The PDK used here is ASAP7 with modified .lib files: the timing, capacitance and power values were changed, while the .lef, .gds and wire RC files are unchanged. All results below are for the modified .lib, and differ from what the original PDK gives.

[src/rtl/lsu_handshake.sv]
// lsu_handshake: multi-cycle load/store unit sitting between EXE and a
// req/gnt/rvalid data-memory port. Accepts one op at a time, generates byte
// enables and lane-shifted store data, extracts and extends load data, and
// returns a one-cycle writeback response.
// Optional feature macro: LSU_MISALIGN_TRAP_EN
//   defined     -> misaligned accesses return resp_err_o without touching memory
//   not defined -> misaligned addresses are silently aligned down to the size
module lsu_handshake #(
    parameter int unsigned XLEN    = 32,
    parameter int unsigned ADDR_W  = 32,
    parameter int unsigned TIMEOUT = 64
) (
    input  logic                clk,
    input  logic                rstn,
    input  logic                lsu_valid_i,
    output logic                lsu_ready_o,
    input  logic                lsu_we_i,
    input  logic [1:0]          lsu_size_i,
    input  logic                lsu_unsigned_i,
    input  logic [ADDR_W-1:0]   lsu_addr_i,
    input  logic [XLEN-1:0]     lsu_wdata_i,
    input  logic [4:0]          lsu_rd_i,
    output logic                resp_valid_o,
    output logic [XLEN-1:0]     resp_rdata_o,
    output logic [4:0]          resp_rd_o,
    output logic                resp_we_o,
    output logic                resp_err_o,
    output logic                stall_o,
    output logic                dmem_req_o,
    input  logic                dmem_gnt_i,
    output logic                dmem_we_o,
    output logic [XLEN/8-1:0]   dmem_be_o,
    output logic [ADDR_W-1:0]   dmem_addr_o,
    output logic [XLEN-1:0]     dmem_wdata_o,
    input  logic                dmem_rvalid_i,
    input  logic [XLEN-1:0]     dmem_rdata_i
);

    localparam int unsigned NB = XLEN / 8;
    localparam int unsigned LW = $clog2(NB);

    typedef enum logic [1:0] {S_IDLE, S_REQ, S_WAIT, S_RESP} state_t;

    state_t          state;
    logic [31:0]     tmo_cnt;

    // Captured op attributes needed after the request phase
    logic            op_we;
    logic [1:0]      op_size;
    logic            op_uns;
    logic [LW-1:0]   op_lane;
    logic [4:0]      op_rd;

    // Decoded view of the incoming op
    logic [LW-1:0]   in_lane;
    logic [LW-1:0]   size_mask;
    logic [LW-1:0]   lane_eff;
    logic            size_illegal;
    logic            in_err;
    logic [2*NB-1:0] be_wide;
    logic [NB-1:0]   in_be;
    logic [XLEN-1:0] in_wdata;
    logic [ADDR_W-1:0] in_addr;

    // Load extraction
    logic [XLEN-1:0] shifted;
    logic [31:0]     nbits;
    logic            sign_bit;
    logic [XLEN-1:0] ld_ext;

    logic            busy;
    logic            tmo_hit;

    // Decode incoming op: lane, alignment/size legality, byte enables, store data
    always_comb begin
        in_lane      = lsu_addr_i[LW-1:0];
        size_mask    = LW'((32'd1 << lsu_size_i) - 32'd1);
        size_illegal = (32'd8 << lsu_size_i) > XLEN;
`ifdef LSU_MISALIGN_TRAP_EN
        lane_eff     = in_lane;
        in_err       = size_illegal | (|(in_lane & size_mask));
`else
        lane_eff     = in_lane & ~size_mask;
        in_err       = size_illegal;
`endif
        be_wide = '0;
        for (int unsigned i = 0; i < NB; i++) begin
            if (i < (32'd1 << lsu_size_i)) be_wide[i] = 1'b1;
        end
        be_wide  = be_wide << lane_eff;
        in_be    = be_wide[NB-1:0];
        in_wdata = lsu_wdata_i << {lane_eff, 3'b000};
        in_addr  = lsu_addr_i & ~ADDR_W'(NB - 1);
    end

    // Extract the addressed lane from read data and sign/zero-extend it
    always_comb begin
        shifted  = dmem_rdata_i >> {op_lane, 3'b000};
        nbits    = 32'd8 << op_size;
        sign_bit = 1'b0;
        for (int unsigned i = 0; i < XLEN; i++) begin
            if (i == nbits - 32'd1) sign_bit = shifted[i] & ~op_uns;
        end
        ld_ext = '0;
        for (int unsigned i = 0; i < XLEN; i++) begin
            ld_ext[i] = (i < nbits) ? shifted[i] : sign_bit;
        end
    end

    // Timeout fires on the TIMEOUT-th consecutive cycle spent in REQ or WAIT
    always_comb begin
        tmo_hit = (TIMEOUT != 0) && (tmo_cnt == TIMEOUT - 32'd1);
        busy    = (state != S_IDLE);
        stall_o = (lsu_valid_i & ~lsu_ready_o) | busy;
    end

    // Main handshake FSM with registered outputs
    always_ff @(posedge clk) begin
        if (!rstn) begin
            state        <= S_IDLE;
            tmo_cnt      <= '0;
            lsu_ready_o  <= 1'b1;
            resp_valid_o <= 1'b0;
            resp_rdata_o <= '0;
            resp_rd_o    <= '0;
            resp_we_o    <= 1'b0;
            resp_err_o   <= 1'b0;
            dmem_req_o   <= 1'b0;
            dmem_we_o    <= 1'b0;
            dmem_be_o    <= '0;
            dmem_addr_o  <= '0;
            dmem_wdata_o <= '0;
            op_we        <= 1'b0;
            op_size      <= '0;
            op_uns       <= 1'b0;
            op_lane      <= '0;
            op_rd        <= '0;
        end else begin
            case (state)
                S_IDLE: begin
                    if (lsu_valid_i) begin
                        op_we       <= lsu_we_i;
                        op_size     <= lsu_size_i;
                        op_uns      <= lsu_unsigned_i;
                        op_lane     <= lane_eff;
                        op_rd       <= lsu_rd_i;
                        lsu_ready_o <= 1'b0;
                        if (in_err) begin
                            state        <= S_RESP;
                            resp_valid_o <= 1'b1;
                            resp_err_o   <= 1'b1;
                            resp_we_o    <= 1'b0;
                            resp_rdata_o <= '0;
                            resp_rd_o    <= lsu_rd_i;
                        end else begin
                            state        <= S_REQ;
                            tmo_cnt      <= '0;
                            dmem_req_o   <= 1'b1;
                            dmem_we_o    <= lsu_we_i;
                            dmem_be_o    <= in_be;
                            dmem_addr_o  <= in_addr;
                            dmem_wdata_o <= in_wdata;
                        end
                    end
                end
                S_REQ: begin
                    if (dmem_gnt_i) begin
                        dmem_req_o <= 1'b0;
                        if (op_we) begin
                            state        <= S_RESP;
                            resp_valid_o <= 1'b1;
                            resp_err_o   <= 1'b0;
                            resp_we_o    <= 1'b0;
                            resp_rdata_o <= '0;
                            resp_rd_o    <= op_rd;
                        end else begin
                            state   <= S_WAIT;
                            tmo_cnt <= '0;
                        end
                    end else if (tmo_hit) begin
                        dmem_req_o   <= 1'b0;
                        state        <= S_RESP;
                        resp_valid_o <= 1'b1;
                        resp_err_o   <= 1'b1;
                        resp_we_o    <= 1'b0;
                        resp_rdata_o <= '0;
                        resp_rd_o    <= op_rd;
                    end else begin
                        tmo_cnt <= tmo_cnt + 32'd1;
                    end
                end
                S_WAIT: begin
                    if (dmem_rvalid_i) begin
                        state        <= S_RESP;
                        resp_valid_o <= 1'b1;
                        resp_err_o   <= 1'b0;
                        resp_we_o    <= 1'b1;
                        resp_rdata_o <= ld_ext;
                        resp_rd_o    <= op_rd;
                    end else if (tmo_hit) begin
                        state        <= S_RESP;
                        resp_valid_o <= 1'b1;
                        resp_err_o   <= 1'b1;
                        resp_we_o    <= 1'b0;
                        resp_rdata_o <= '0;
                        resp_rd_o    <= op_rd;
                    end else begin
                        tmo_cnt <= tmo_cnt + 32'd1;
                    end
                end
                S_RESP: begin
                    state        <= S_IDLE;
                    lsu_ready_o  <= 1'b1;
                    resp_valid_o <= 1'b0;
                    resp_err_o   <= 1'b0;
                    resp_we_o    <= 1'b0;
                    resp_rdata_o <= '0;
                end
                default: begin
                    state       <= S_IDLE;
                    lsu_ready_o <= 1'b1;
                end
            endcase
        end
    end

endmodule

[config.mk]
export PLATFORM = asap7
export DESIGN_NAME = lsu_handshake
export DESIGN_NICKNAME = d
export VERILOG_FILES = /design/src/rtl/lsu_handshake.sv
export SDC_FILE = /design/constraint.sdc
export NUM_CORES = 1
export LEC_CHECK = 0
export BC_NLDM_LIB_FILES = /design/modified/asap7sc7p5t_AO_RVT_FF_nldm_211120.lib /design/modified/asap7sc7p5t_INVBUF_RVT_FF_nldm_220122.lib /design/modified/asap7sc7p5t_OA_RVT_FF_nldm_211120.lib /design/modified/asap7sc7p5t_SIMPLE_RVT_FF_nldm_211120.lib /design/modified/asap7sc7p5t_SEQ_RVT_FF_nldm_220123.lib
export BUFFER_PORTS_ARGS = -buffer_cell BUFx2_ASAP7_75t_R
export CAP_MARGIN = 20
export CORE_MARGIN = 2
export CORE_UTILIZATION = 55
export CORNER = BC
export CTS_CLUSTER_SIZE = 12
export DETAILED_ROUTE_END_ITERATION = 7
export PLACE_DENSITY = 0.83
export SLEW_MARGIN = 20
export SYNTH_ARGS = -nofsm -noshare
export SYNTH_HDL_FRONTEND = slang
export SYNTH_SLANG_ARGS = --single-unit
[constraint.sdc]
# times in ps, capacitances in fF
create_clock -name clk -period 510 [get_ports clk]
set_input_delay 76.5 -clock clk [delete_from_list [all_inputs] [get_ports clk]]
set_output_delay 76.5 -clock clk [all_outputs]
set_load 5 [all_outputs]
[asap7_excerpts/config.mk]
# Excerpt of asap7/config.mk
# A value set with ?= is a default, which the design's own settings replace.
export DONT_USE_CELLS          = *x1p*_ASAP7* *xp*_ASAP7*
export DONT_USE_CELLS          += SDF* ICG*
export IO_PLACER_H             ?= M4
export IO_PLACER_V             ?= M5
export MIN_ROUTING_LAYER       ?= M2
export MIN_CLK_ROUTING_LAYER   ?= M4
export MAX_ROUTING_LAYER       ?= M7
[asap7_excerpts/tech.lef]
# Excerpt of asap7/lef/asap7_tech_1x_201209.lef
LAYER M1
  TYPE ROUTING ;
  DIRECTION VERTICAL ;
  PITCH 0.036 ;
  WIDTH 0.018 ;
END M1
LAYER M2
  TYPE ROUTING ;
  DIRECTION HORIZONTAL ;
  WIDTH 0.018 ;
  PITCH 0.045 0.036 ;
END M2
LAYER M3
  TYPE ROUTING ;
  DIRECTION VERTICAL ;
  PITCH 0.036 ;
  WIDTH 0.018 ;
END M3
LAYER M4
  TYPE ROUTING ;
  DIRECTION HORIZONTAL ;
  PITCH 0.048 ;
  WIDTH 0.024 ;
END M4
LAYER M5
  TYPE ROUTING ;
  DIRECTION VERTICAL ;
  PITCH 0.048 ;
  WIDTH 0.024 ;
END M5
LAYER M6
  TYPE ROUTING ;
  DIRECTION HORIZONTAL ;
  PITCH 0.064 ;
  WIDTH 0.032 ;
END M6
LAYER M7
  TYPE ROUTING ;
  DIRECTION VERTICAL ;
  PITCH 0.064 ;
  WIDTH 0.032 ;
  TYPE ROUTING ;
  DIRECTION VERTICAL ;
END M7
# Excerpt of asap7/lef/asap7sc7p5t_28_R_1x_220121a.lef
SITE asap7sc7p5t
  CLASS CORE ;
  SIZE 0.054 BY 0.270 ;
END asap7sc7p5t
[asap7_excerpts/setRC.tcl]
# Excerpt of asap7/setRC.tcl
# Resistance in kohm and capacitance in fF, per um of wire. Final timing uses extracted values instead.
set_layer_rc -layer M2 -resistance 4.62311E-02 -capacitance 1.84542E-01
set_layer_rc -layer M3 -resistance 3.63251E-02 -capacitance 1.53955E-01
set_layer_rc -layer M4 -resistance 2.03083E-02 -capacitance 1.89434E-01
set_layer_rc -layer M5 -resistance 1.93005E-02 -capacitance 1.71593E-01
set_layer_rc -layer M6 -resistance 1.18619E-02 -capacitance 1.76146E-01
set_layer_rc -layer M7 -resistance 1.25311E-02 -capacitance 1.47030E-01
set_wire_rc -signal -resistance 3.23151E-02 -capacitance 1.73323E-01
set_wire_rc -clock -resistance 5.13971E-02 -capacitance 1.44549E-01
[asap7_excerpts/modified/cells.lib]
/* modified .lib (not the original values) */
/* An excerpt, not the whole library; the values are the modified ones that the flow read. It holds,
   for a selection of cell families, the type with the most instances after synthesis (run 1). It
   also covers part of the worst setup path after layout (run 1). Some of that path's arcs have
   their delay table, with only the index points near the path's slews and loads. The other tables
   are samples, cut to their first index points. Units and nominal conditions, the same in each
   file, are given once. Everything else is left out. */
/* /design/modified/asap7sc7p5t_AO_RVT_FF_nldm_211120.lib (modified) */
library (asap7sc7p5t_AO_RVT_FF_nldm_211120) {
  delay_model : table_lookup;
  capacitive_load_unit (1,ff);
  leakage_power_unit : "1pW";
  time_unit : "1ps";
  voltage_unit : "1V";
  nom_voltage : 0.77;
  lu_table_template (delay_template_7x7_x1) {
    variable_1 : input_net_transition;
    variable_2 : total_output_net_capacitance;
  }
  cell (AO21x1_ASAP7_75t_R) {
    area : 0.08748;
    leakage_power () {
      value : 42.6479;
    }
    pin (Y) {
      direction : output;
      function : "(A1 * A2) + (B)";
      timing () {
        related_pin : "A1";
        timing_sense : positive_unate;
        timing_type : combinational;
        cell_rise (delay_template_7x7_x1) {
          index_1 ("5, 10");
          index_2 ("0.72, 1.44");
          values ( \
            "15.628, 18.511", \
            "16.7408, 19.6285" \
          );
        }
      }
    }
    pin (A1) {
      direction : input;
      capacitance : 0.657208;
    }
    pin (A2) {
      direction : input;
      capacitance : 0.672223;
    }
    pin (B) {
      direction : input;
      capacitance : 0.672531;
    }
  }
}
/* /design/modified/asap7sc7p5t_INVBUF_RVT_FF_nldm_220122.lib (modified) */
library (asap7sc7p5t_INVBUF_RVT_FF_nldm_211120) {
  lu_table_template (delay_template_7x7_x1) {
    variable_1 : input_net_transition;
    variable_2 : total_output_net_capacitance;
  }
  power_lut_template (power_template_7x7_x1) {
    variable_1 : input_transition_time;
    variable_2 : total_output_net_capacitance;
  }
  cell (BUFx2_ASAP7_75t_R) {
    area : 0.0729;
    leakage_power () {
      value : 48.708;
    }
    pin (Y) {
      direction : output;
      function : "A";
    }
    pin (A) {
      direction : input;
      capacitance : 0.663598;
    }
  }
  cell (BUFx3_ASAP7_75t_R) {
    area : 0.08748;
    pin (Y) {
      direction : output;
      function : "A";
      timing () {
        related_pin : "A";
        timing_sense : positive_unate;
        timing_type : combinational;
        cell_fall (delay_template_7x7_x1) {
          index_1 ("5, 10, 20, 40");
          index_2 ("11.52, 23.04");
          values ( \
            "18.1048, 25.8196", \
            "19.4735, 27.1999", \
            "22.1071, 29.8273", \
            "26.2953, 34.0522" \
          );
        }
      }
    }
    pin (A) {
      direction : input;
      capacitance : 0.79754;
    }
  }
  cell (INVx1_ASAP7_75t_R) {
    area : 0.04374;
    leakage_power () {
      value : 21.5267;
    }
    pin (Y) {
      direction : output;
      function : "!A";
      timing () {
        related_pin : "A";
        timing_sense : negative_unate;
        timing_type : combinational;
        cell_rise (delay_template_7x7_x1) {
          index_1 ("5, 10, 20");
          index_2 ("0.72, 1.44, 2.88");
          values ( \
            "5.09658, 7.03448, 10.8292", \
            "6.54694, 8.68469, 12.4623", \
            "8.59948, 11.4391, 15.9136" \
          );
        }
      }
      internal_power () {
        related_pin : "A";
        rise_power (power_template_7x7_x1) {
          index_1 ("5, 10");
          index_2 ("0.72, 1.44, 2.88");
          values ( \
            "0.237293, 0.24439, 0.250213", \
            "0.228473, 0.232744, 0.237067" \
          );
        }
      }
    }
    pin (A) {
      direction : input;
      capacitance : 0.676879;
    }
  }
}
/* /design/modified/asap7sc7p5t_OA_RVT_FF_nldm_211120.lib (modified) */
library (asap7sc7p5t_OA_RVT_FF_nldm_211120) {
  lu_table_template (delay_template_7x7_x1) {
    variable_1 : input_net_transition;
    variable_2 : total_output_net_capacitance;
  }
  power_lut_template (power_template_7x7_x1) {
    variable_1 : input_transition_time;
    variable_2 : total_output_net_capacitance;
  }
  cell (OA211x2_ASAP7_75t_R) {
    area : 0.11664;
    leakage_power () {
      value : 64.8233;
    }
    pin (Y) {
      direction : output;
      function : "(A1 * B * C) + (A2 * B * C)";
      timing () {
        related_pin : "A1";
        timing_sense : positive_unate;
        timing_type : combinational;
        cell_rise (delay_template_7x7_x1) {
          index_1 ("5, 10, 20");
          index_2 ("1.44, 2.88, 5.76");
          values ( \
            "29.0385, 33.3653, 40.5114", \
            "31.1681, 35.3513, 42.5318", \
            "35.2681, 39.5529, 46.7064" \
          );
        }
      }
      internal_power () {
        related_pin : "C";
        when : "(!A1 * A2 * B)";
        rise_power (power_template_7x7_x1) {
          index_1 ("5, 10");
          index_2 ("1.44, 2.88");
          values ( \
            "0.413599, 0.424412", \
            "0.409764, 0.42021" \
          );
        }
      }
    }
    pin (A1) {
      direction : input;
      capacitance : 0.687281;
    }
    pin (A2) {
      direction : input;
      capacitance : 0.724432;
    }
    pin (B) {
      direction : input;
      capacitance : 0.555012;
    }
    pin (C) {
      direction : input;
      capacitance : 0.568021;
    }
  }
}
/* /design/modified/asap7sc7p5t_SIMPLE_RVT_FF_nldm_211120.lib (modified) */
library (asap7sc7p5t_SIMPLE_RVT_FF_nldm_250407) {
  lu_table_template (delay_template_7x7) {
    variable_1 : input_net_transition;
    variable_2 : total_output_net_capacitance;
  }
  cell (AND2x2_ASAP7_75t_R) {
    area : 0.08748;
    cell_leakage_power : 47.5225;
    leakage_power () {
      value : 47.5225;
    }
    pin (Y) {
      direction : output;
      function : "(A * B)";
      timing () {
        related_pin : "B";
        timing_sense : positive_unate;
        timing_type : combinational;
        cell_rise (delay_template_7x7) {
          index_1 ("5, 10");
          index_2 ("1.44, 2.88");
          values ( \
            "16.4444, 19.2823", \
            "18.0884, 20.9139" \
          );
        }
      }
    }
    pin (A) {
      direction : input;
      capacitance : 0.571182;
    }
    pin (B) {
      direction : input;
      capacitance : 0.582781;
    }
  }
  cell (NAND2x1_ASAP7_75t_R) {
    area : 0.08748;
    cell_leakage_power : 60.6089;
    leakage_power () {
      value : 60.6089;
    }
    pin (Y) {
      direction : output;
      function : "(!A) + (!B)";
      timing () {
        related_pin : "A";
        timing_sense : negative_unate;
        timing_type : combinational;
        cell_rise (delay_template_7x7) {
          index_1 ("5, 10, 20");
          index_2 ("0.72, 1.44");
          values ( \
            "10.159, 12.7819", \
            "12.3061, 14.9447", \
            "16.1055, 19.2451" \
          );
        }
      }
    }
    pin (A) {
      direction : input;
      capacitance : 1.3703;
    }
    pin (B) {
      direction : input;
      capacitance : 1.3723;
    }
  }
  cell (NOR2x1_ASAP7_75t_R) {
    area : 0.08748;
    cell_leakage_power : 36.2396;
    leakage_power () {
      value : 36.2396;
    }
    pin (Y) {
      direction : output;
      function : "(!A * !B)";
      timing () {
        related_pin : "A";
        timing_sense : negative_unate;
        timing_type : combinational;
        cell_rise (delay_template_7x7) {
          index_1 ("5, 10, 20");
          index_2 ("0.72, 1.44, 2.88");
          values ( \
            "9.81613, 12.5491, 17.8944", \
            "11.5793, 14.3995, 19.7716", \
            "13.8509, 17.2133, 23.1826" \
          );
        }
      }
    }
    pin (A) {
      direction : input;
      capacitance : 1.60148;
    }
    pin (B) {
      direction : input;
      capacitance : 1.62316;
    }
  }
  cell (OR2x2_ASAP7_75t_R) {
    area : 0.08748;
    cell_leakage_power : 64.0794;
    leakage_power () {
      value : 64.0794;
    }
    pin (Y) {
      direction : output;
      function : "(A) + (B)";
    }
    pin (A) {
      direction : input;
      capacitance : 0.568378;
    }
    pin (B) {
      direction : input;
      capacitance : 0.566322;
    }
  }
  cell (OR4x1_ASAP7_75t_R) {
    area : 0.10206;
    pin (Y) {
      direction : output;
      function : "(A) + (B) + (C) + (D)";
      timing () {
        related_pin : "D";
        timing_sense : positive_unate;
        timing_type : combinational;
        cell_fall (delay_template_7x7) {
          index_1 ("10, 20, 40");
          index_2 ("0.72, 1.44");
          values ( \
            "42.0358, 46.6368", \
            "44.4458, 49.0594", \
            "48.2483, 52.9598" \
          );
        }
      }
    }
    pin (A) {
      direction : input;
      capacitance : 0.650361;
    }
    pin (B) {
      direction : input;
      capacitance : 0.607509;
    }
    pin (C) {
      direction : input;
      capacitance : 0.606211;
    }
    pin (D) {
      direction : input;
      capacitance : 0.624139;
    }
  }
  cell (TIELOx1_ASAP7_75t_R) {
    area : 0.04374;
    cell_leakage_power : 0.741239;
    leakage_power () {
      value : 0.741239;
    }
    pin (L) {
      direction : output;
      function : "0";
    }
  }
  cell (XOR2x2_ASAP7_75t_R) {
    area : 0.16038;
    cell_leakage_power : 123.022;
    leakage_power () {
      value : 123.022;
    }
    pin (Y) {
      direction : output;
      function : "(A * !B) + (!A * B)";
      timing () {
        related_pin : "B";
        timing_sense : non_unate;
        timing_type : combinational;
        cell_rise (delay_template_7x7) {
          index_1 ("20, 40, 80");
          index_2 ("1.44, 2.88");
          values ( \
            "28.6358, 31.2855", \
            "33.1089, 35.7467", \
            "39.6295, 42.2708" \
          );
        }
      }
    }
    pin (A) {
      direction : input;
      capacitance : 1.42403;
    }
    pin (B) {
      direction : input;
      capacitance : 1.54689;
    }
  }
}
/* /design/modified/asap7sc7p5t_SEQ_RVT_FF_nldm_220123.lib (modified) */
library (asap7sc7p5t_SEQ_RVT_FF_nldm_220123) {
  lu_table_template (delay_template_7x7) {
    variable_1 : input_net_transition;
    variable_2 : total_output_net_capacitance;
  }
  power_lut_template (passive_power_template_7x1) {
    variable_1 : input_transition_time;
  }
  cell (DFFHQNx1_ASAP7_75t_R) {
    area : 0.2916;
    leakage_power () {
      value : 126.586;
    }
    pin (QN) {
      direction : output;
      function : "IQN";
      timing () {
        related_pin : "CLK";
        timing_sense : non_unate;
        timing_type : rising_edge;
        cell_fall (delay_template_7x7) {
          index_1 ("10, 20");
          index_2 ("2.88, 5.76, 11.52, 23.04");
          values ( \
            "53.8687, 64.9425, 83.3961, 117.488", \
            "57.2561, 68.3335, 86.825, 120.881" \
          );
        }
      }
    }
    pin (CLK) {
      direction : input;
      capacitance : 0.50113;
      internal_power () {
        when : "(!D * !QN)";
        fall_power (passive_power_template_7x1) {
          index_1 ("5, 10, 20");
          values ( \
            "1.146, 1.13675, 1.12852" \
          );
        }
      }
    }
    pin (D) {
      direction : input;
      capacitance : 0.596496;
    }
    ff (IQN,IQNN) {
      clocked_on : "CLK";
      next_state : "!D";
    }
  }
}
The following results are with the modified .lib, not the original.
# Yosys cells after proc, flatten, opt, wreduce, memory -nomap -nowiden
# Cells that the tools add are included.
# op_classes
addsub,3
n_mul,0
n_div,0
magnitude_cmp,37
n_eq_ne,42
n_shift,6
muxes,121
bitwise_logic,39
reduce_logical,13
# op_table
operator,count
$eq 5x32->1 const A,16
$lt 5x32->1 const A,16
$mux 32,12
$eq 4x32->1 const A,8
$lt 4x32->1 const A,8
$eq 3x32->1 const A,4
$lt 1x32->1 const A,4
$lt 2x32->1 const A,4
$lt 3x32->1 const A,4
$pmux 32 s4,1
$pmux 32 s3,1
$mux 1,89
$eq 2x32->1 const A,2
$shl 4x2->32 const A,2
$and 1x1->1,33
$add 32x1->32 const B,1
$eq 1x32->1 const A,1
$eq 32x6->1 const B,1
$gt 32x6->1 const B,1
$logic_not 32->1,1
$shl 1x2->32 const A,1
$shl 32x5->32,1
$shr 32x5->32,1
$sub 32x1->32 const B,1
23 further kinds,48
# totals
ff_bits,154
latchBits,0
ram_bits,0
mem_bits_ro,0
in_bits,110
out_inout_bits,112
memories,0

# Depth between registers and ports, before layout
# Gate-level depths: netlist (run 1).
# depth
ltp_word,38
ltp_mapped,9
ltp_nobuf,6

# Worst setup path after synthesis (run 1)
# Ideal clock, no wire load.
# synth_path
kind,register to register
from,register tmo_cnt[1]
to,register tmo_cnt[29]
arrival_ps,374.3
t_required_ps,491.1
path_slack_ps,116.8
path_stages_with_launch,9
n_path_buf,2
cell_sequence,DFFHQNx1 -> OR5x2 -> OR5x1 -> OR4x1 -> BUFx2 -> BUFx2 -> OR4x1 -> XOR2x2 -> AND2x2
# synth_between
elab_chain_len,4
word_cells_on_any_way,6
# synth_lines
item,line_no,source
from (decl),45,logic [31:0] tmo_cnt;
from (signal assigned),189,tmo_cnt <= tmo_cnt + 32'd1;
from (signal assigned),208,tmo_cnt <= tmo_cnt + 32'd1;
$add 32x1->32 or $eq 32x6->1 (tied branches),"189, 208, 112",
$mux 32 (*),"180, 200",
"$mux 32, on equally long branches","193, 167",
$pmux 32 s3 (*),139,case (state)
# Mark *: on every way between the ends. The rest lies on a longest branch, timed or not. The select of a mux whose other input is x is not followed.
# A chain may end at the register's enable or synchronous reset.

# Worst setup path after layout (run 1)
# layout_path
from,register tmo_cnt[0]
to,register tmo_cnt[28]
# Same word-level chain as after synthesis.

# Use of the excerpt's cells after synthesis (run 1)
# synth_cells_by_type
cell_type,count,area_um2
DFFHQNx1,154,44.906
INVx1,134,5.861
AND2x2,66,5.774
OA211x2,65,7.582
AO21x1,64,5.599
BUFx2,58,4.228
OR2x2,42,3.674
NAND2x1,38,3.324
NOR2x1,14,1.225
XOR2x2,11,1.764
OR4x1,11,1.123
BUFx3,5,0.437
TIELOx1,1,0.044
types not in the excerpt (20),249,28.314
total,912,113.855

# Worst setup path after layout (run 1), arc by arc
# Loads are pin plus wire capacitance. Wire resistance can move a delay away from a plain table lookup.
# layout_path_start
kind,register to register
launch_clk_at_ps,54.8
# layout_arcs
cell_type,pins,edges,input_wire_delay_ps,in_slew_ps,fanout,output_load_fF,arc_delay_ps
DFFHQNx1,CLK -> QN,rise -> fall,0.0,11.4,7,6.81,68.6
OR5x2,A -> Y,fall -> fall,0.3,55.6,5,5.26,84.4
OR5x1,E -> Y,fall -> fall,0.5,40.7,1,0.69,57.7
OR4x1,D -> Y,fall -> fall,0.1,18.3,1,0.87,45.0
BUFx3,A -> Y,fall -> fall,0.1,18.2,18,15.37,22.4
OR5x1,D -> Y,fall -> fall,3.5,28.8,2,3.05,69.7
XOR2x2,B -> Y,fall -> rise,0.3,39.4,1,0.70,31.6
AND2x2,B -> Y,rise -> rise,0.1,7.2,1,0.71,15.7
# layout_path_end
arrival_ps,454.8
t_required_ps,553.8
path_slack_ps,99.0

The following results are with the modified .lib, not the original.
==> results by stage, run 1 <==
STA:
- Setup repair after global routing left no endpoint under its margin.
- Setup violations remaining at the end of the flow were counted as 0.
- Of the available clock period, the critical path in the final layout requires 80.6%.
- The worst hold slack after final layout is between 40 and 50 ps.
- The total negative slack is 0 ps.
- Headroom to the max-slew limit came out at 30.2%.
- The highest clock rate is 2430 MHz.
- Clock skew on the completed layout was measured at 3.91 ps.
- The number of pins exceeding their max-slew limit in the final report came to 0.
- The shortest clock period the worst path allows after layout is a little over 400 ps.
- At the pin with the least slew margin, the transition time is between 200 and 250 ps.
- The number of failing hold endpoints at the final stage was 0.

Drt:
- The aggregate routed wire length is 2780 µm.
- The final route contains ~9100 vias.
- The pre-antenna-repair detailed-routing pass consisted of 4 iterations.
- For this block, the initial DRC count from the detailed router was approximately 180.
- Once detail routing completed, the nets flagged for antenna violations numbered 0.
- In the routed design, unresolved DRC markers number 0.
- The M3 layer wire length in the routed design is 1210 µm.
- The total routed wire length on the M2 layer is 998 µm.
- In the detailed route, the total length drawn on M4 is 378 µm.
- The vias per cell is 7.48.
- The average routed wire per standard cell is 2.29 µm.

Worst hold path:
- The worst hold path class is in2reg.

Critical path:
- The number of buffers and inverters on the critical path is 1.
- The delay of the slowest critical-path stage is 84 ps.
- The critical path class is reg2reg.
- STA puts the critical path data arrival time at 455 ps.
- STA classifies the critical path startpoint as a flop.
- The critical path required time is 554 ps.
- Along the worst path, the maximum fanout reaches 18.
- The kind of end point of the critical path is a flop.
- The cell repeated most along the worst path is OR5x1_ASAP7_75t_R.
- The critical path goes through OR5x2 > OR5x1 > OR4x1 > BUFx3 > OR5x1 > XOR2x2 > AND2x2.
- Among all stages on the critical path, the largest delay is contributed by OR5x2_ASAP7_75t_R.
- The largest delay contributor family on the critical path is simple AND/OR/NAND/NOR gates.

CTS:
- The clock passes through at most 2 buffers.
- The depth of the CTS H-tree is 4.
- The total setup buffers inserted after CTS is 0.
- The CTS tree is built.
- The number of buffers created by CTS is 17.
- The clock latency on the worst-skew pair is about 55 ps.
- For this design, the sink count on the clock tree is 154.
- The clock-pin slew on the worst setup and hold paths is 11 ps.
- The count of hold-fix buffers inserted at cts is 0.
- CTS placed an instance of BUFx4_ASAP7_75t_R at the clock tree root.
- In this run, post-CTS repair resized a total of 0 instances.

Synth:
- In the synthesized netlist, the number of instances is 912.
- The library cell occupying the most area in the post-synthesis netlist is DFFHQNx1_ASAP7_75t_R.
- Summed over its instances, the top area cell type makes up 39.4% of the synthesized netlist area.
- The share of synthesized flip-flops with an asynchronous set or reset is 0%.
- The commonest cells after synthesis are 154 x DFFHQNx1_ASAP7_75t_R, 134 x INVx1_ASAP7_75t_R, 66 x AND2x2_ASAP7_75t_R, 65 x OA211x2_ASAP7_75t_R, 64 x AO21x1_ASAP7_75t_R.
- Counting flops and latches in the post-synthesis netlist gives 154.
- The post-synthesis instance area is 114 µm².
- The average instance in the mapped netlist occupies ~0.12 µm².
- For this run, the number of Yosys warnings is 1.
- The distinct cell type count of the synthesized netlist is 33.
- The most frequent cell after synthesis is DFFHQNx1_ASAP7_75t_R.
- The sequential area share after synthesis is around 39%.
- Sorting the synthesized cells by area gives the leading types as DFFHQNx1_ASAP7_75t_R 39%, OA211x2_ASAP7_75t_R 6.7%, INVx1_ASAP7_75t_R 5.1%.
- In the synthesized netlist the dominant register cell turns out to be DFFHQNx1_ASAP7_75t_R.

Cells and area:
- The share of final-layout standard cells stronger than drive strength 1 is 44.3%.
- The number of nets at the end of the flow is 1209.
- For this run, the number of standard cells in the final layout without fillers is around 1200.
- Compared with the post-synthesis result, the final layout area differs by 19.3%.
- The number of diodes is 0.
- Fill cells in the final layout number 1030.

Flow run:
- Across the run, the number of max-cap violations was 0.

Place:
- The total half-perimeter wirelength after legalization and detailed placement is 2120 µm.
- The number of buffers added on ports is 219.
- The number of cells after detailed placement is 1184.
- The weighted congestion at the end of routability-driven global placement is 0.574.

Global route:
- The global routing usage summed across all routing layers is slightly below 10%.
- The via count of the first global-routing pass is 8258.
- The pin count of the biggest net entering global routing is 73.
- The first global-routing pass estimated 4330 µm of wire.
- The total grt overflow is 0.

Floorplanning:
- The core outline area is 201 µm².
- The starting density of the core is 56.7%.
- In this run the vertical extent of the chip is 18.4 µm.
- Pin placement for this block handled 222 I/O pins.
- The floorplan has 52 rows.
- The width of the die is 18.4 µm.
- The die area is 338 µm².

Outcome:
- The flow ran to the end, and the final reports show no timing, DRC or antenna violations.

Pwr:
- The static leakage is 56.1 nW.
- Power spread over the standard cell area amounts to 15400 nW/µm².
- Across the VDD grid, the largest voltage drop is 5.02 mV.
## tightest hold or removal path, stage by stage
cell,delay (ps)
BUFx2_ASAP7_75t_R,12
AOI21x1_ASAP7_75t_R,12
OAI22x1_ASAP7_75t_R,11
## placed cells by master, fill, tap and decap left out, types with 3 or more instances in the layout
| cell type | netlist | layout |
|---|---|---|
| OR4x1_ASAP7_75t_R | 11 | 11 |
| BUFx3_ASAP7_75t_R | 5 | 12 |
| AND3x1_ASAP7_75t_R | 45 | 45 |
| OR5x1_ASAP7_75t_R | 5 | 5 |
| INVx1_ASAP7_75t_R | 134 | 134 |
| OAI21x1_ASAP7_75t_R | 10 | 10 |
| OR3x1_ASAP7_75t_R | 24 | 23 |
| NAND2x1_ASAP7_75t_R | 38 | 37 |
| BUFx10_ASAP7_75t_R | 0 | 16 |
| AO32x1_ASAP7_75t_R | 17 | 17 |
| BUFx24_ASAP7_75t_R | 0 | 3 |
| DFFHQNx1_ASAP7_75t_R | 154 | 154 |
| XOR2x2_ASAP7_75t_R | 11 | 11 |
| NOR2x1_ASAP7_75t_R | 14 | 13 |
| AO21x1_ASAP7_75t_R | 64 | 63 |
| INVx4_ASAP7_75t_R | 0 | 5 |
| OA21x2_ASAP7_75t_R | 35 | 35 |
| OAI22x1_ASAP7_75t_R | 37 | 37 |
| BUFx2_ASAP7_75t_R | 58 | 219 |
| AOI21x1_ASAP7_75t_R | 31 | 31 |
| AND2x2_ASAP7_75t_R | 66 | 66 |
| OA211x2_ASAP7_75t_R | 65 | 65 |
| OR2x2_ASAP7_75t_R | 42 | 42 |
| AO22x1_ASAP7_75t_R | 16 | 16 |
| AOI211x1_ASAP7_75t_R | 4 | 4 |
| AND4x1_ASAP7_75t_R | 8 | 8 |
| AO221x1_ASAP7_75t_R | 8 | 8 |
## cell families (layout without fill, tap and decap cells)
logic type / count (synthesis) / after routing / synth area share [%]
other: 1 / 2 / 0.0384
and+or+nand+nor: 259 / 259 / 20.4
xor gates and xnor gates: 13 / 13 / 1.83
AOI/OAI and AO/OA: 287 / 287 / 28.9
buffers and inverters: 198 / 397 / 9.37
DFF: 154 / 154 / 39.4
## layer usage
metal / share of wire (%) / vias up / GRT usage [%]
M3: 44 / 722 / 17.6
M2: 36 / 4704 / 21.0
M5: 6.9 / 0 / 4.56
M4: 14 / 164 / 4.98
M1: - / 3511 / -
M6: 0 / 0 / 0
M7: 0 / - / 0
## through the flow
stage	power (mW)	util [%]	setup slack (ps)	area [µm²]
final	2.10	67.6	99.0	136
after global routing	2.13	67.6	94.4	136
after CTS	2.10	67.6	101	136
after global placement	1.39	64.3	101	129
after detailed placement	1.39	64.3	98.6	129
after floorplan	1.29	-	117	114
## flip-flops by register name (all words and copies together) (netlist names), 2 cells and up
signal,cells
op_rd,5
state,2
resp_rdata_o,32
dmem_be_o,4
op_lane,2
dmem_wdata_o,32
op_size,2
resp_rd_o,5
dmem_addr_o,30
tmo_cnt,32
## worst paths after layout
| check | start | to | slack (ps) | cells after the start |
|---|---|---|---|---|
| max | tmo_cnt[0]$_SDFFE_PN0P_ | tmo_cnt[28]$_SDFFE_PN0P_ | 99 | 7 |
| min | dmem_rdata_i[28] | resp_rdata_o[28]$_SDFFE_PN0P_ | 44 | 3 |
| max reg2reg | tmo_cnt[0]$_SDFFE_PN0P_ | tmo_cnt[28]$_SDFFE_PN0P_ | 99 | 7 |
| min reg2reg | resp_rdata_o[19]$_SDFFE_PN0P_ | resp_rdata_o[19]$_SDFFE_PN0P_ | 49 | 1 |
## power breakdown
group	leakage [nW]	total, mW	internal (mW)	switching (mW)
Clock	3.27	0.722	0.510	0.213
Combinational	31.7	0.540	0.290	0.250
Sequential	21.1	0.834	0.812	0.0218
## layout make-up
cell class / count / area [µm²] / area share [%]
clock buffers: 20 / 4.68 / 3.44
clock inverters: 12 / 1.90 / 1.40
inverters: 134 / 5.86 / 4.31
multi-input cells: 559 / 58.4 / 43.0
flip-flops and latches: 154 / 44.9 / 33.1
well taps: 104 / 3.03 / 2.23
tie cells: 2 / 0.0875 / 0.0644
repair buffers: 231 / 17.0 / 12.5
No activity file was read; power rests on OpenSTA's default activity.
==> run 2, diff against run 1 <==
--- a/config.mk
+++ b/config.mk
@@ -5,15 +5,16 @@
 export SDC_FILE = /design/constraint.sdc
 export NUM_CORES = 1
 export LEC_CHECK = 0
+export ABC_AREA = 1
 export BC_NLDM_LIB_FILES = /design/modified/asap7sc7p5t_AO_RVT_FF_nldm_211120.lib /design/modified/asap7sc7p5t_INVBUF_RVT_FF_nldm_220122.lib /design/modified/asap7sc7p5t_OA_RVT_FF_nldm_211120.lib /design/modified/asap7sc7p5t_SIMPLE_RVT_FF_nldm_211120.lib /design/modified/asap7sc7p5t_SEQ_RVT_FF_nldm_220123.lib
 export BUFFER_PORTS_ARGS = -buffer_cell BUFx2_ASAP7_75t_R
 export CAP_MARGIN = 20
 export CORE_MARGIN = 2
-export CORE_UTILIZATION = 55
+export CORE_UTILIZATION = 51
 export CORNER = BC
 export CTS_CLUSTER_SIZE = 12
 export DETAILED_ROUTE_END_ITERATION = 7
-export PLACE_DENSITY = 0.83
+export PLACE_DENSITY = 0.79
 export SLEW_MARGIN = 20
 export SYNTH_ARGS = -nofsm -noshare
 export SYNTH_HDL_FRONTEND = slang
==> constraint.sdc (replaced) <==
# times in ps, capacitances in fF
create_clock -name clk -period 360 [get_ports clk]
set_input_delay 54 -clock clk [delete_from_list [all_inputs] [get_ports clk]]
set_output_delay 54 -clock clk [all_outputs]
set_load 5 [all_outputs]
The following results are with the modified .lib, not the original.
==> run 2 against run 1 <==
Against the previous run:
- sequential power is 40% higher
- critical path depth is 2 higher
- hold slack worse by 31 ps
- critical path type unchanged
- largest cell class unchanged
- largest power group unchanged
==> results by stage, run 2 <==
CTS:
- The CTS tree is built.
- The depth of the CTS H-tree is 4.
- Clock-pin slew was measured on the worst setup and hold paths at 13 ps.
- The root buffer cell chosen for the clock tree is BUFx4_ASAP7_75t_R.
- Counting along the longest clock path gives a buffer depth of 2.
- The count of hold-fix buffers inserted at cts is 0.
- The number of buffers created by CTS is 17.
- For the worst-skew pair, the clock arrives at the later sink with an insertion delay of 55 ps.
- After clock tree synthesis, the setup repair step added 0 buffers.
- CTS saw 154 sinks.
- The quantity of gates resized following cts is 0.

STA:
- The number of pins exceeding their max-slew limit in the final report is 0.
- Headroom to the max-slew limit came out at 48.6%.
- Derived from the worst setup path, the maximum achievable clock frequency is 3260 MHz.
- After layout, the minimum clock period comes to 306 ps.
- For the final routed database, the setup TNS stands at 0 ps.
- The final critical-path share of the clock period is 85.1%.
- The number of failing hold endpoints at the final stage is 0.
- The slew at the pin closest to its max-slew limit is 165 ps.
- Clock skew on the completed layout was measured at 4.42 ps.
- Setup repair after global routing left no endpoint under its margin.
- Setup violations remaining at the end of the flow were counted as 0.

Synth:
- The number of warnings issued by yosys is 1.
- Sequential elements use 34.5% of the synthesized area.
- In this run the mean area of a mapped cell was 0.115 µm².
- The post-synthesis sequential element count is 154.
- After synthesis the cells add up to 130 µm².
- Sorting the synthesized cells by area gives the leading types as DFFHQNx1_ASAP7_75t_R 35%, OA21x2_ASAP7_75t_R 13%, AOI21x1_ASAP7_75t_R 9.7%.
- Of all flip-flops after synthesis, the portion carrying an async set or reset was 0%.
- DFFHQNx1_ASAP7_75t_R takes more of the synthesized area than any other cell.
- The prevailing post-synth register cell is DFFHQNx1_ASAP7_75t_R.
- The area share of the largest cell type after synthesis is 34.5%.
- In this run, distinct cell masters in the synthesized netlist total 37.
- After synthesis, the most frequently instantiated cells are 216 x INVx1_ASAP7_75t_R, 169 x OA21x2_ASAP7_75t_R, 154 x DFFHQNx1_ASAP7_75t_R, 108 x AOI21x1_ASAP7_75t_R, 79 x AND3x1_ASAP7_75t_R.
- The most frequent cell after synthesis is INVx1_ASAP7_75t_R.
- After technology mapping, the gate count stands at 1130.

Floorplanning:
- roughly 220 I/O pins were placed.
- After floorplanning, the core was divided into 58 placement rows.
- The vertical die dimension is between 15 and 20 µm.
- The width of the die is 20.0 µm.
- The total area inside the core boundary comes to 249 µm².
- The floorplan step defined a die boundary enclosing 399 µm².
- The starting density of the core is 52.3%.

Cells and area:
- The largest registers in the layout are dmem_wdata_o: 32 flops, resp_rdata_o: 32 flops, tmo_cnt: 32 flops.
- The library cells used most frequently in the layout, excluding fill and tap cells, are 220 x BUFx2_ASAP7_75t_R, 215 x INVx1_ASAP7_75t_R, 169 x OA21x2_ASAP7_75t_R.
- Excluding fillers, the count of instances in the completed layout stands at 1453.
- The end-of-flow core utilization is about three fifths.
- The commonest non-fill, non-tap cell in the layout is BUFx2_ASAP7_75t_R.
- Compared with the post-synthesis result, the final layout area differs by 17.5%.
- The multi-input combinational cell area is 70.0 µm².
- The finished layout cell area is 153 µm².
- The final-layout fill cell count is 1318.
- The number of diodes is 0.
- Registers take ~45 µm².
- The number of nets at the end of the flow is roughly 1400.
- Cells with a size suffix above 1 make up 40.1% of the layout.

Drt:
- The count of nets left with antenna violations once routing finished came out at 0.
- For this block, wires on M2 add up to 1170 µm.
- The routed design uses 446 µm of M4 wire.
- The M3 layer wire length in the routed design is between 1000 and 1500 µm.
- The detailed router placed 10200 vias in this run.
- The first-pass iteration count of the detailed router is 4.
- Dividing the detail-routed wire length by the instance count gives between 2 and 2.5 µm.
- After the first detailed-routing iteration, the DRC count stood at ~210.
- For this run, design rule violations remaining after detail routing come to 0.
- The final layout contains routed wiring with a total length of 3080 µm.
- The vias per cell is 6.99.

Critical path:
- The signal on the critical path passes through INVx1 > AND2x4 > INVx2 > OAI21x1 > INVx2 > AO21x1 > BUFx6f > OA21x2 > AOI21x1.
- The kind of cell with the highest combined delay along the critical path is compound AO/OA/AOI/OAI gates.
- The launch point of the worst reg-to-reg path is state[1]$_SDFFE_PN0P_.
- In this run the critical register-to-register path is captured at resp_rdata_o[2]$_SDFFE_PN0P_.
- STA classifies the critical path endpoint as a flop.
- Together, buffers and inverters on the worst path number 4.
- The cell with the biggest individual delay on the critical path is DFFHQNx1_ASAP7_75t_R.
- The number of cells on the worst reg-to-reg path is 9.
- The critical-path maximum fanout is 36.
- The critical path arrival is 343 ps.
- STA classifies the critical path startpoint as a flop.
- The delay of the slowest critical-path stage is 67 ps.
- The worst reg-to-reg setup slack is 54 ps.
- Data on the critical path is required at its endpoint by 397 ps.
- The critical path class is reg2reg.
- The cell repeated most along the worst path is INVx2_ASAP7_75t_R.

Worst hold path:
- Counting instances, the worst hold path has a depth of 3.
- The startpoint identified for the worst hold timing path is lsu_wdata_i[3].
- For hold timing, the worst endpoint is dmem_wdata_o[3]$_SDFFE_PN0P_.
- The worst hold path class is in2reg.

Pwr:
- The static leakage is 63.5 nW.
- In this run the power density over the cells is 20000 nW/µm².
- The maximum ir drop on the vdd rail is about 8.4 mV.
- The total chip power is 3.06 mW.

Flow run:
- The max-cap violation count is 0.

Place:
- After detailed placement, the total cell area comes to 146 µm².
- The wire-length estimate of the detail-placed layout is 2380 µm.
- At the end of routability-driven placement, the weighted congestion stood at 0.565.
- The number of cells after detailed placement is approximately 1400.
- The number of buffers added on ports is 219.

Outcome:
- The flow ran to the end, and the final reports show no timing, DRC or antenna violations.

Global route:
- The pin count of the biggest net entering global routing is 79.
- The total grt overflow is 0.
- The via count of the first global-routing pass is between 9000 and 10000.
- The first global-routing pass estimated 4790 µm of wire.
- The global routing usage summed across all routing layers is a little under a tenth.
[run 2: area by class of cell]
cell class                      count  share of cell area, %
Clock buffer                       25                   3.53
Sequential cell                   154                   29.4
Tap cell                          116                   2.21
Timing Repair Buffer              239                   11.8
Multi-Input combinational cell    687                   45.8
Inverter                          223                   6.50
Clock inverter                      7                  0.697
Tie cell                            2                 0.0573
[run 2: how the worst max path moves through the flow]
stage,start,to,slack [ps],depth (start not counted)
floorplan,tmo_cnt[14]$_SDFFE_PN0P_,tmo_cnt[1]$_SDFFE_PN0P_,81,10
global placement,state[0]$_SDFFE_PN0P_,tmo_cnt[12]$_SDFFE_PN0P_,63,8
detailed placement,state[1]$_SDFFE_PN0P_,tmo_cnt[19]$_SDFFE_PN0P_,58,8
CTS,state[1]$_SDFFE_PN0P_,tmo_cnt[29]$_SDFFE_PN0P_,59,9
global route,state[1]$_SDFFE_PN0P_,tmo_cnt[29]$_SDFFE_PN0P_,45,9
finish,state[1]$_SDFFE_PN0P_,resp_rdata_o[2]$_SDFFE_PN0P_,54,9
[run 2: power breakdown]
group	total, mW	internal (mW)	leakage (nW)	switching, mW
registers	1.17	1.14	21.2	0.0309
clock network	1.06	0.788	3.23	0.277
logic	0.822	0.416	39.1	0.405
[run 2: kinds of logic after synthesis]
logic type | after synthesis | share of synthesized area (%)
simple gates | 297 | 21.0
xor+xnor | 6 | 0.740
other cells | 1 | 0.0337
buf+inv | 288 | 11.6
flops | 154 | 34.5
compound gates | 384 | 32.1
[run 2: layer usage]
| layer | track usage, % | vias up |
|---|---|---|
| M1 | - | 4058 |
| M2 | 20.6 | 5323 |
| M3 | 16.0 | 653 |
| M4 | 5.02 | 126 |
| M5 | 3.26 | 2 |
| M6 | 0 | 0 |
| M7 | 0 | - |
[run 2: worst register-to-register path: cells and delay by family, from the launching register on]
kind / cells / stage delay [ps]
AO/OA/AOI/OAI: 4 / 133
flip-flops: 1 / 67
buffers and inverters: 4 / 68
AND/OR/NAND/NOR: 1 / 22
[run 2: through the flow]
stage,setup WS (ps),hold WS [ps]
final,53.7,13.6
after global routing,44.5,11.2
after CTS,59.1,12.5
after detailed placement,58.0,48.5
after global placement,63.2,48.6
after floorplan,81.1,47.0
==> run 3, diff against run 2 <==
--- a/config.mk
+++ b/config.mk
@@ -7,13 +7,15 @@
 export LEC_CHECK = 0
 export ABC_AREA = 1
 export BC_NLDM_LIB_FILES = /design/modified/asap7sc7p5t_AO_RVT_FF_nldm_211120.lib /design/modified/asap7sc7p5t_INVBUF_RVT_FF_nldm_220122.lib /design/modified/asap7sc7p5t_OA_RVT_FF_nldm_211120.lib /design/modified/asap7sc7p5t_SIMPLE_RVT_FF_nldm_211120.lib /design/modified/asap7sc7p5t_SEQ_RVT_FF_nldm_220123.lib
-export BUFFER_PORTS_ARGS = -buffer_cell BUFx2_ASAP7_75t_R
 export CAP_MARGIN = 20
 export CORE_MARGIN = 2
-export CORE_UTILIZATION = 51
+export CORE_UTILIZATION = 58
 export CORNER = BC
 export CTS_CLUSTER_SIZE = 12
 export DETAILED_ROUTE_END_ITERATION = 7
+export DONT_BUFFER_PORTS = 1
+export HOLD_SLACK_MARGIN = 15.0
+export MAX_ROUTING_LAYER = M5
 export PLACE_DENSITY = 0.79
 export SLEW_MARGIN = 20
 export SYNTH_ARGS = -nofsm -noshare
The following results are with the modified .lib, not the original.
==> run 3 against run 2 <==
Against the previous run:
- cell count decreased by 11%
- setup slack got worse by 5.5 ps
- fmax decreased by 1.8%
- clock skew is 0.10 ps higher
- cell area fell by 7.1%
- first-iteration DRC count shrank 11%
- hold slack better by 2.5 ps
==> results by stage, run 3 (synthesis gave the netlist of run 2 again) <==
Outcome:
- The flow ran to the end, and the final reports show no timing, DRC or antenna violations.

Worst hold path:
- The worst hold path class is in2reg.

Critical path:
- The cell with the biggest individual delay on the critical path is DFFHQNx1_ASAP7_75t_R.
- The critical path required time is 403 ps.
- The critical path contains buffers and inverters numbering 4 combined.
- The signal on the critical path passes through INVx2 > AND2x2 > NAND2x1 > OA21x2 > AND2x2 > BUFx3 > INVx1 > OA21x2 > INVx1 > AND3x1.
- The worst setup path is of the reg2reg kind.
- The delay of the slowest critical-path stage is 68 ps.
- The critical path arrival is 354 ps.
- The category of the worst setup path launch point is a flop.
- The critical-path maximum fanout is 18.
- The kind of end point of the critical path is a flop.
- The largest delay contributor family on the critical path is simple AND/OR/NAND/NOR gates.

Floorplanning:
- The width of the die is 19.0 µm.
- The starting density of the core is 59.8%.
- In this run the core area contains 54 standard-cell rows.
- The number of placed I/O pins is 222.
- The floorplan step defined a core boundary enclosing roughly 220 µm².
- The die area is 360 µm².
- The vertical die dimension is 19.0 µm.

Drt:
- After detailed routing, the M3 layer carries 1370 µm of wire.
- The vias per cell is 7.35.
- After detailed routing, the number of remaining DRC violations is 0.
- The first-pass iteration count of the detailed router is 4.
- The detailed router put a total of roughly 1100 µm of wire on M2.
- The number of vias in the routed layout is 9556.
- The number of violations reported at the end of detailed-routing iteration 0 is 190.
- Dividing the detail-routed wire length by the instance count gives 2.35 µm.
- Detailed routing placed a total of 391 µm of wire on M4.
- In this run the remaining antenna-violating nets after routing total 0.
- The final layout contains routed wiring with a total length of 3050 µm.

Global route:
- The first global-routing pass estimated 4600 µm of wire.
- The via count of the first global-routing pass is 8829.
- Entering global routing, the biggest net connects 80 pins.
- Global routing used 12.8% of the available tracks.
- The total grt overflow is 0.

Pwr:
- Power spread over the standard cell area amounts to 20200 nW/µm².
- The static leakage is ~60 nW.
- The share of total power dissipated in the clock network is 33.5%.
- In this run the power spent charging and discharging nets is around 700 µW.
- The maximum ir drop on the vdd rail is 7.79 mV.
- The proportion of total power due to net switching is 24.4%.
- Sequential cells burn 41.0% of the power.
- The total chip power is 2.86 mW.
- The internal power of the cells totals approximately 2.2 mW.
- Combinational logic is responsible for around 26% of the overall power.

STA:
- The final count of negative-setup-slack endpoints is 0.
- The highest clock rate is about 3200 MHz.
- Of the available clock period, the critical path in the final layout requires 86.6%.
- For the finished layout, the period the worst path requires is 312 ps.
- The worst pin sits at a relative slew slack of between 50% and 60%.
- The number of failing hold endpoints at the final stage was 0.
- The slew at the pin closest to its max-slew limit is 145 ps.
- Setup repair after global routing left no endpoint under its margin.
- The number of pins exceeding their max-slew limit in the final report came to 0.
- The clock tree skew after final layout is about 4.5 ps.
- The total negative slack is 0 ps.

CTS:
- The total setup buffers inserted after CTS is 0.
- The number of buffers created by CTS is 17.
- The cell sitting at the root of the clock tree is a BUFx4_ASAP7_75t_R.
- The maximum clock insertion buffer count is 2.
- CTS saw between 150 and 200 sinks.
- TritonCTS built the clock tree.
- The count of hold-fix buffers inserted at cts is between 50 and 60.
- The clock-pin slew on the worst setup and hold paths is 12 ps.
- At the later pin of the worst-skew pair, clock insertion delay measures ~56 ps.
- The depth of the CTS H-tree is 4.
- Once the clock tree was built, the resizer swapped 0 gates to a different size.

Cells and area:
- Cells with a size suffix above 1 make up ~33% of the layout.
- The largest registers in the layout are dmem_wdata_o: 32 flops, resp_rdata_o: 32 flops, tmo_cnt: 32 flops.
- The synthesis-to-finish area growth is 9.11%.
- The number of diodes is 0.
- After routing the design area is 142 µm².
- The number of nets at the end of the flow is roughly 1300.
- The commonest non-fill, non-tap cell in the layout is INVx1_ASAP7_75t_R.
- The library cells used most frequently in the layout, excluding fill and tap cells, are 215 x INVx1_ASAP7_75t_R, 169 x OA21x2_ASAP7_75t_R, 153 x DFFHQNx1_ASAP7_75t_R.

Flow run:
- Max-cap violations in this run came to 0.

Place:
- At the end of routability-driven placement, the weighted congestion stood at 0.657.
- The number of buffers added on ports is 0.
- The total half-perimeter wirelength after legalization and detailed placement is 2280 µm.
- Summing all placed instances gives a cell area of about 130 µm².
[run 3: path summary, 6_finish.rpt]
kind / startpoint / to / slack (ps) / cells after the start
hold reg to reg: lsu_ready_o$_SDFFE_PN1P_ / lsu_ready_o$_SDFFE_PN1P_ / 49 / 1
hold / removal: lsu_addr_i[7] / dmem_addr_o[7]$_SDFFE_PN0P_ / 16 / 2
setup reg to reg: state[0]$_SDFFE_PN0P_ / tmo_cnt[12]$_SDFFE_PN0P_ / 48 / 10
setup / recovery: state[0]$_SDFFE_PN0P_ / tmo_cnt[12]$_SDFFE_PN0P_ / 48 / 10
[run 3: layer usage]
| layer | track usage (%) | part of all wire, % | up-vias |
|---|---|---|---|
| M2 | 20.6 | 35 | 5012 |
| M3 | 18.5 | 45 | 625 |
| M6 | - | 0 | 0 |
| M7 | - | 0 | - |
| M4 | 4.87 | 13 | 151 |
| M1 | - | - | 3768 |
| M5 | 4.24 | 7.0 | 0 |
[run 3: stage by stage]
stage | util [%] | hold slack [ps] | setup slack (ps) | cells
3_3_place_gp | 59.9 | 48.0 | 56.6 | 1194
3_5_place_dp | 59.9 | 48.3 | 51.2 | 1194
5_1_grt | 65.3 | 15.1 | 43.5 | 1300
6_report | 65.3 | 16.1 | 48.2 | 1300
4_1_cts | 64.8 | 15.5 | 55.8 | 1285
2_1_floorplan | - | 47.0 | 81.1 | 1131
[run 3: final cells by class]
class	count	area, µm²
Clock buffer	21	4.46
Clock inverter	11	1.90
Fill cell	1122	75.5
Inverter	223	9.93
Multi-Input combinational cell	687	70.0
Sequential cell	154	44.9
Tap cell	108	3.15
Tie cell	2	0.0875
Timing Repair Buffer	94	7.38
[run 3: worst reg2reg max path, stage delays in order, from the launching register on]
cell                  delay, ps
DFFHQNx1_ASAP7_75t_R         68
INVx2_ASAP7_75t_R            18
AND2x2_ASAP7_75t_R           27
NAND2x1_ASAP7_75t_R          16
OA21x2_ASAP7_75t_R           35
AND2x2_ASAP7_75t_R           23
BUFx3_ASAP7_75t_R            25
INVx1_ASAP7_75t_R            29
OA21x2_ASAP7_75t_R           35
INVx1_ASAP7_75t_R             7
AND3x1_ASAP7_75t_R           20
[run 3: power by group through the flow]
stage	combinational (mW)	clock, mW	sequential (mW)
after CTS	0.720	0.962	1.17
after detailed placement	0.688	0	1.20
final	0.728	0.959	1.17
after floorplan	0.674	0	1.20
after global placement	0.685	0	1.20
after global routing	0.750	0.982	1.17
